[src/rtl/mux_scan_ctrl_if.sv]
// Bundle of scan controls and display-drive outputs between the host and the scan sequencer.
// The master drives the controls; the slave (the sequencer) drives the select and enables.
interface mux_scan_ctrl_if #(
  parameter int unsigned DWELL_W = 16
);
  logic               En;
  logic               Sync;
  logic [DWELL_W-1:0] Dwell;
  logic [3:0]         Mask;
  logic [1:0]         S;
  logic [3:0]         Dig;
  logic               Blank;
  logic               FrameDone;

  modport master (
    output En, Sync, Dwell, Mask,
    input  S, Dig, Blank, FrameDone
  );

  modport slave (
    input  En, Sync, Dwell, Mask,
    output S, Dig, Blank, FrameDone
  );
endinterface

[src/rtl/mux_scan_ctrl.sv]
// Display scan sequencer: walks the mux select over unmasked digits with a
// programmable dwell, a fixed blanking gap between digits and a wrap marker.
module mux_scan_ctrl #(
  parameter int unsigned DWELL_W = 16,
  parameter int unsigned BLANK   = 4
) (
  input logic            Clk,
  input logic            Reset,
  mux_scan_ctrl_if.slave bus
);

  localparam int unsigned GAP_W    = 8;
  localparam logic [GAP_W-1:0] GAP_LAST = GAP_W'(BLANK - 1);

  typedef enum logic [1:0] {
    ST_IDLE = 2'd0,
    ST_SHOW = 2'd1,
    ST_GAP  = 2'd2
  } state_e;

  state_e             state_q, state_d;
  logic [1:0]         s_q, s_d;
  logic [3:0]         dig_q, dig_d;
  logic               blank_q, blank_d;
  logic               frame_done_q, frame_done_d;
  logic [DWELL_W-1:0] dwell_cnt_q, dwell_cnt_d;
  logic [DWELL_W-1:0] dwell_len_q, dwell_len_d;
  logic [GAP_W-1:0]   gap_cnt_q, gap_cnt_d;
  logic               restart_q, restart_d;

  logic [2:0]         first_c;
  logic [2:0]         after_c;
  logic [2:0]         sel_c;
  logic [DWELL_W-1:0] eff_dwell_c;

  // Returns {found, index}: first unmasked position at start, start+1, ... modulo 4.
  function automatic logic [2:0] find_unmasked(input logic [1:0] start, input logic [3:0] mask);
    logic [2:0] r;
    logic [1:0] idx;
    r = 3'b000;
    for (int k = 3; k >= 0; k--) begin
      idx = start + 2'(k);
      if (!mask[idx]) r = {1'b1, idx};
    end
    return r;
  endfunction

  always_comb begin
    state_d      = state_q;
    s_d          = s_q;
    frame_done_d = 1'b0;
    dwell_cnt_d  = dwell_cnt_q;
    dwell_len_d  = dwell_len_q;
    gap_cnt_d    = gap_cnt_q;
    restart_d    = restart_q;
    sel_c        = 3'b000;

    first_c     = find_unmasked(2'd0, bus.Mask);
    after_c     = find_unmasked(s_q + 2'd1, bus.Mask);
    eff_dwell_c = (bus.Dwell == '0) ? DWELL_W'(1) : bus.Dwell;

    if (!bus.En) begin
      state_d     = ST_IDLE;
      dwell_cnt_d = '0;
      gap_cnt_d   = '0;
      restart_d   = 1'b0;
    end else if (bus.Sync) begin
      // Restart marker: the following selection starts over from position 0 without a wrap pulse.
      state_d     = ST_GAP;
      dwell_cnt_d = '0;
      gap_cnt_d   = '0;
      restart_d   = 1'b1;
    end else begin
      case (state_q)
        ST_IDLE: begin
          if (first_c[2]) begin
            state_d     = ST_SHOW;
            s_d         = first_c[1:0];
            dwell_cnt_d = '0;
            dwell_len_d = eff_dwell_c;
          end
        end
        ST_SHOW: begin
          if (dwell_cnt_q == dwell_len_q - DWELL_W'(1)) begin
            state_d     = ST_GAP;
            dwell_cnt_d = '0;
            gap_cnt_d   = '0;
          end else begin
            dwell_cnt_d = dwell_cnt_q + DWELL_W'(1);
          end
        end
        ST_GAP: begin
          if (gap_cnt_q == GAP_LAST) begin
            sel_c     = restart_q ? first_c : after_c;
            restart_d = 1'b0;
            gap_cnt_d = '0;
            if (!sel_c[2]) begin
              state_d = ST_IDLE;
            end else begin
              state_d      = ST_SHOW;
              s_d          = sel_c[1:0];
              dwell_cnt_d  = '0;
              dwell_len_d  = eff_dwell_c;
              frame_done_d = !restart_q && (sel_c[1:0] <= s_q);
            end
          end else begin
            gap_cnt_d = gap_cnt_q + GAP_W'(1);
          end
        end
        default: begin
          state_d = ST_IDLE;
        end
      endcase
    end

    // Display drive is derived from the next state so it lines up with the registered select.
    dig_d   = (state_d == ST_SHOW) ? (4'b0001 << s_d) : 4'b0000;
    blank_d = (state_d != ST_SHOW);
  end

  always_ff @(posedge Clk or posedge Reset) begin
    if (Reset) begin
      state_q      <= ST_IDLE;
      s_q          <= 2'b00;
      dig_q        <= 4'b0000;
      blank_q      <= 1'b1;
      frame_done_q <= 1'b0;
      dwell_cnt_q  <= '0;
      dwell_len_q  <= DWELL_W'(1);
      gap_cnt_q    <= '0;
      restart_q    <= 1'b0;
    end else begin
      state_q      <= state_d;
      s_q          <= s_d;
      dig_q        <= dig_d;
      blank_q      <= blank_d;
      frame_done_q <= frame_done_d;
      dwell_cnt_q  <= dwell_cnt_d;
      dwell_len_q  <= dwell_len_d;
      gap_cnt_q    <= gap_cnt_d;
      restart_q    <= restart_d;
    end
  end

  assign bus.S         = s_q;
  assign bus.Dig       = dig_q;
  assign bus.Blank     = blank_q;
  assign bus.FrameDone = frame_done_q;

endmodule

[src/flat_wrapper.sv]
// flat-port wrapper written by rule: the top's interface ports become plain ports
module mux_scan_ctrl_flat 
#(
  parameter int unsigned DWELL_W = 16,
  parameter int unsigned BLANK   = 4
)
  (Clk, Reset, bus_En, bus_Sync, bus_Dwell, bus_Mask, bus_S, bus_Dig, bus_Blank, bus_FrameDone);
  mux_scan_ctrl_if #(.DWELL_W(DWELL_W)) bus_i ();
  input logic Clk;
  input logic Reset;
  input wire logic [$bits(bus_i.En)-1:0] bus_En;
  input wire logic [$bits(bus_i.Sync)-1:0] bus_Sync;
  input wire logic [$bits(bus_i.Dwell)-1:0] bus_Dwell;
  input wire logic [$bits(bus_i.Mask)-1:0] bus_Mask;
  output wire logic [$bits(bus_i.S)-1:0] bus_S;
  output wire logic [$bits(bus_i.Dig)-1:0] bus_Dig;
  output wire logic [$bits(bus_i.Blank)-1:0] bus_Blank;
  output wire logic [$bits(bus_i.FrameDone)-1:0] bus_FrameDone;
  assign bus_i.En = bus_En;
  assign bus_i.Sync = bus_Sync;
  assign bus_i.Dwell = bus_Dwell;
  assign bus_i.Mask = bus_Mask;
  assign bus_S = bus_i.S;
  assign bus_Dig = bus_i.Dig;
  assign bus_Blank = bus_i.Blank;
  assign bus_FrameDone = bus_i.FrameDone;
  mux_scan_ctrl #(.DWELL_W(DWELL_W), .BLANK(BLANK)) u_core (.Clk(Clk), .Reset(Reset), .bus(bus_i));
endmodule
[config.mk]
export PLATFORM = ihp-sg13g2
export DESIGN_NAME = mux_scan_ctrl_flat
export DESIGN_NICKNAME = d
export VERILOG_FILES = /design/src/rtl/mux_scan_ctrl_if.sv /design/src/rtl/mux_scan_ctrl.sv /design/src/flat_wrapper.sv
export SDC_FILE = /design/constraint.sdc
export NUM_CORES = 1
export LEC_CHECK = 0
export CAP_MARGIN = 15
export CORE_ASPECT_RATIO = 2
export CORE_MARGIN = 18
export CORE_UTILIZATION = 50
export DETAILED_ROUTE_END_ITERATION = 10
export DONT_BUFFER_PORTS = 1
export PLACE_DENSITY = 0.76
export SLEW_MARGIN = 10
export SYNTH_ARGS = -nofsm -noshare
export SYNTH_HDL_FRONTEND = slang
export SYNTH_SLANG_ARGS = --single-unit
[constraint.sdc]
create_clock -name Clk -period 2.74 [get_ports Clk]
set_input_delay 0.411 -clock Clk [delete_from_list [all_inputs] [get_ports Clk]]
set_output_delay 0.411 -clock Clk [all_outputs]
set_load 0.05 [all_outputs]
After elaboration in Yosys (flattened, before gate mapping)
Index checks and enable logic that the tools add are counted.
{ "word_totals": {"mem_count": 0, "mem_bits_ro": 0, "out_inout_bits": 8, "ff_bits": 51, "latch_bits": 0, "mem_bits_rw": 0, "in_bits": 24, "elab_cells": 106} }
{ "op_classes": {"n_div": 0, "n_eq_ne": 17, "multipliers": 0, "n_reduce_logical": 9, "n_bitwise": 1, "n_shift": 1, "muxes": 57, "addsub": 7, "n_lt_le_gt_ge": 5} }
{ "op_table": {"columns": ["cell", "count"], "rows": [
  ["$mux W16", 10],
  ["$pmux W16 S3", 1],
  ["$mux W8", 4],
  ["$pmux W16 S2", 1],
  ["$mux W3", 9],
  ["$mux W2", 10],
  ["$add A16 B1 Y16 const B", 1],
  ["$eq A16 B16 Y1", 1],
  ["$logic_not A16 Y1", 1],
  ["$ne A4 B3 Y1 const B", 4],
  ["$pmux W8 S2", 1],
  ["$sub A16 B1 Y16 const B", 1],
  ["$mux W1", 14],
  ["$lt A2 B3 Y1 const B", 4],
  ["$add A8 B1 Y8 const B", 1],
  ["$bmux W1 S2", 4],
  ["$eq A8 B2 Y1 const B", 1],
  ["$ne A2 B1 Y1 const B", 4],
  ["$ne A3 B1 Y1 const B", 2],
  ["$pmux W2 S3", 1],
  ["$reduce_and A6 Y1", 1],
  ["$ne A5 B1 Y1 const B", 1],
  ["$add A2 B1 Y2 const B", 2],
  ["$add A2 B2 Y2 const B", 2],
  ["14 further kinds", 16]
]} }

Longest topological paths before layout
{ "logic_depth": {"depth_word": 16, "ltp_mapped": 10} }

Worst setup path after synthesis
OpenSTA, ideal clock, no wires.
{ "synth_timing": {"path_kind": "flip-flop to flip-flop", "startpoint": "register u_core.dwell_len_q[5]", "endpoint": "register u_core.gap_cnt_q[4]", "setup_slack_ns": 1.155, "arrival_time_ns": 1.450, "n_path_buf": 1, "required_ns": 2.605, "setup_ns": 0.135, "stages_incl_launch_ff": 10, "path_cell_list": "dfrbpq_1 -> nor4_2 -> nand4_1 -> mux2_1 -> a22oi_1 -> and4_1 -> nand3b_1 -> buf_4 -> o21ai_1 -> a21oi_1"} }
{ "synth_via": {"elab_chain_cells": 4} }
{ "synth_rtl": {"columns": ["item", "line", "source"], "rows": [
  ["from (decl)", "mux_scan_ctrl.sv:27", "logic [DWELL_W-1:0] dwell_len_q, dwell_len_d;"],
  ["from (signal assigned)", "mux_scan_ctrl.sv:139", "dwell_len_q <= dwell_len_d;"],
  ["$sub A16 B1 Y16", "mux_scan_ctrl.sv:84", "if (dwell_cnt_q == dwell_len_q - DWELL_W'(1)) begin"],
  ["$eq A16 B16 Y1", "mux_scan_ctrl.sv:84", null],
  ["$ne A4 B3 Y1 (no line)", null, null],
  ["$reduce_and A2 Y1 (no line)", null, null],
  ["to (signal assigned)", "mux_scan_ctrl.sv:140", "gap_cnt_q <= gap_cnt_d;"],
  ["to (decl)", "mux_scan_ctrl.sv:28", "logic [GAP_W-1:0] gap_cnt_q, gap_cnt_d;"]
]} }
No other way between the ends.
A chain may end at the register's enable or synchronous reset.

Worst setup path in the final report
{ "layout_timing": {"startpoint": "register u_core.dwell_len_q[5]", "endpoint": "register u_core.dwell_cnt_q[7]"} }
{ "layout_via": {"elab_chain_cells": 6} }
{ "layout_rtl": {"columns": ["item", "line", "source"], "rows": [
  ["$sub A16 B1 Y16", "mux_scan_ctrl.sv:84", null],
  ["$eq A16 B16 Y1", "mux_scan_ctrl.sv:84", null],
  ["$mux W16", "mux_scan_ctrl.sv:84", null],
  ["$pmux W16 S3", "mux_scan_ctrl.sv:74", "case (state_q)"],
  ["$mux W16", "mux_scan_ctrl.sv:67", "end else if (bus.Sync) begin"],
  ["$mux W16", "mux_scan_ctrl.sv:62", "if (!bus.En) begin"],
  ["to (signal assigned)", "mux_scan_ctrl.sv:138", "dwell_cnt_q <= dwell_cnt_d;"],
  ["to (decl)", "mux_scan_ctrl.sv:26", "logic [DWELL_W-1:0] dwell_cnt_q, dwell_cnt_d;"]
]} }
No other way between the ends.

==> summary.txt <==
Status - finished clean
TritonCTS clock tree - built
Worst Path Arrival - 2.10 ns
Total gr overflow - 0
Root Buffer - buf_8
Detailed Place HPWL - 7500 µm
Fin area - 5640 µm²
Minimum clock period - 2.05 ns
Max Clock Freq - 489 MHz
TNS Setup - 0 ns
N_taps - 0
CP Class - reg2reg
Area leader, netlist - dfrbpq_1
Clock skew - 0.00513 ns
Core box area - 10,500 µm²
Syn Area/Cell - 16.1 µm²
Synth top area cells - dfrbpq_1 (46%), mux2_1 (5.1%), o21ai_1 (4.2%), xnor2_1 (4.1%), nor2_1 (3.8%)
Routed length on Metal2 - 5720 µm
Layout area overhead - 4.96%
Wire per inst - 26.5 µm
Synth Cell Area - 5370 µm²
CP Launch Type - flop
Area after DPL - 5400 µm²
Largest net degree at the start of global routing - 9
Gr usage total - 6.88%
CTS Buf Count - 9
Synth Instances - 333
Drt first pass iters - 4
R2R cell count - 9
Share of cells above drive strength 1 - 4.26%
Die X - 109 µm
Worst hold path class - reg2reg
N_diodes - 0
Worst Max-Slew Pin Slew - 0.394 ns
Vias per inst - 6.84
Leakage - 326 nW
RSZ-0062 raised after global routing - false
Yosys Warn Count - 1
Register area share after synthesis - 46.5%
Syn Nets - 357
Die Area - 20,000 µm²
Post_cts resized - 0
Metal4 wire len - 651 µm
Post-CTS Setup Repair Bufs - 0
Unique masters post-synth - 32
Maximum VDD drop - 0.00247 V
Synth top area share - 46.5%
Crit end category - flop
Hold Fails Final Rpt - 0
Nets - 373
Vias in the first global route - 2,366
P per Cell Area - 325 nW/µm²
WL final - 9320 µm
Maximum clock insertion buffer count - 2
DR vias - 2,407
Antenna Nets Post-Route - 0
Hold path cells - 2
Initial antenna violation count - 0
# IOs - 32
Initial Util - 51.3%
Fin crit share - 74.7%
Port-buffer cells - 0
# hold bufs at CTS - 0
CTS H-tree depth - 3
1st-iter DRT viols - 184
Remaining DRCs - 0
Post-synthesis register bit count - 51
RePlAce Congestion - 0.477
Fin. max-slew vios - 0
# setup viols final - 0
CTS Sinks - 51
Most used DFF post-synth - dfrbpq_1
FP Rows - 38
Max-fanout violation count - 0
Most frequent cells in the layout - dfrbpq_1 (51), inv_1 (29), nor2_1 (28), o21ai_1 (25), nand2_1 (22)
Worst rel slew slack - 84.3%
Max-cap violations - 0
Worst EP required - 2.79 ns
First-pass GRT wire length - 15,200 µm
Die Height - 183 µm
Clk pin slew, worst setup/hold paths - 0.03 ns
Crit Path Max Fanout - 8
Most common cell after layout, fill and taps aside - dfrbpq_1
Metal3 WL - 2950 µm
Worst-Skew Late Latency - 0.17 ns
[cell families (layout without fill, tap and decap cells)]
logic type | Yosys count | count (layout) | synth area share [%]
muxes | 16 | 16 | 5.44
and+or+nand+nor | 146 | 146 | 25.6
DFF | 51 | 51 | 46.5
xor gates and xnor gates | 29 | 29 | 7.83
AOI/OAI and AO/OA | 62 | 62 | 11.4
buffers and inverters | 29 | 48 | 3.28
[Yosys cell counts (8+ instances only)]
cell type / count
a21oi_1: 20
a22oi_1: 9
and2_1: 10
dfrbpq_1: 51
inv_1: 24
mux2_1: 15
nand2_1: 22
nand2b_1: 9
nand3_1: 12
nor2_1: 28
nor3_1: 18
nor4_1: 8
o21ai_1: 25
xnor2_1: 15
xor2_1: 14
[report_power, final]
part / internal [mW] / switching [mW]
Clock: 0.247 / 0.182
Sequential: 1.10 / 0.0809
Combinational: 0.108 / 0.111
[sequential cells by signal, summed over array words and instances (netlist names)]
signal	cells
u_core.dwell_cnt_q	16
u_core.dwell_len_q	16
u_core.restart_q	1
u_core.bus.FrameDone	1
u_core.bus.Blank	1
u_core.gap_cnt_q	8
u_core.bus.Dig	4
u_core.bus.S	2
u_core.state_q	2
[layout make-up]
class                   instances  area, µm²
clock buffers                   9        212
clock inverters                 5       27.2
fillers                       587       4840
inverters                      24        131
multi-input cells             253       2700
flip-flops and latches         51       2500
repair buffers                 10       72.6
[per-layer routing]
layer,track usage [%],share of wire [%],vias to the layer above
Metal3,7.59,32,90
Metal2,21.7,61,1075
Metal1,-,-,1242
Metal4,0.289,7.0,0
Metal5,0,0,-
[critical path, cell delays in order (launching register included)]
cell and delay [ns]:
dfrbpq_1 0.22, nor4_2 0.21, nand2_1 0.15, nor4_2 0.23, xnor2_1 0.14, and4_1 0.15
nand3b_1 0.24, a21oi_1 0.29, buf_1 0.22, nor2_1 0.07
[worst paths after layout]
| kind | to | start | slack [ns] |
|---|---|---|---|
| max | u_core.dwell_cnt_q[7]$_DFFE_PP0P_ | u_core.dwell_len_q[5]$_DFFE_PP0P_ | 0.69 |
| min | u_core.gap_cnt_q[4]$_DFFE_PP0P_ | u_core.gap_cnt_q[4]$_DFFE_PP0P_ | 0.32 |
| max reg2reg | u_core.dwell_cnt_q[7]$_DFFE_PP0P_ | u_core.dwell_len_q[5]$_DFFE_PP0P_ | 0.69 |
| min reg2reg | u_core.gap_cnt_q[4]$_DFFE_PP0P_ | u_core.gap_cnt_q[4]$_DFFE_PP0P_ | 0.32 |
| max in group asynchronous | u_core.dwell_cnt_q[14]$_DFFE_PP0P_ | Reset | 1.69 |
| min in group asynchronous | u_core.dwell_cnt_q[2]$_DFFE_PP0P_ | Reset | 0.56 |
[through the flow]
stage / total power [mW] / hold WS, ns / setup WS [ns] / std cells / utilization [%]
after floorplan: 1.35 / 0.279 / 1.15 / 333 / -
after detailed placement: 1.41 / 0.306 / 0.719 / 338 / 51.5
after global placement: 1.40 / 0.301 / 0.790 / 338 / 51.5
final: 1.83 / 0.315 / 0.694 / 352 / 53.8
after CTS: 1.84 / 0.314 / 0.700 / 352 / 53.8
after global routing: 1.90 / 0.303 / 0.438 / 352 / 53.8
(Power assumes the default switching activity.)
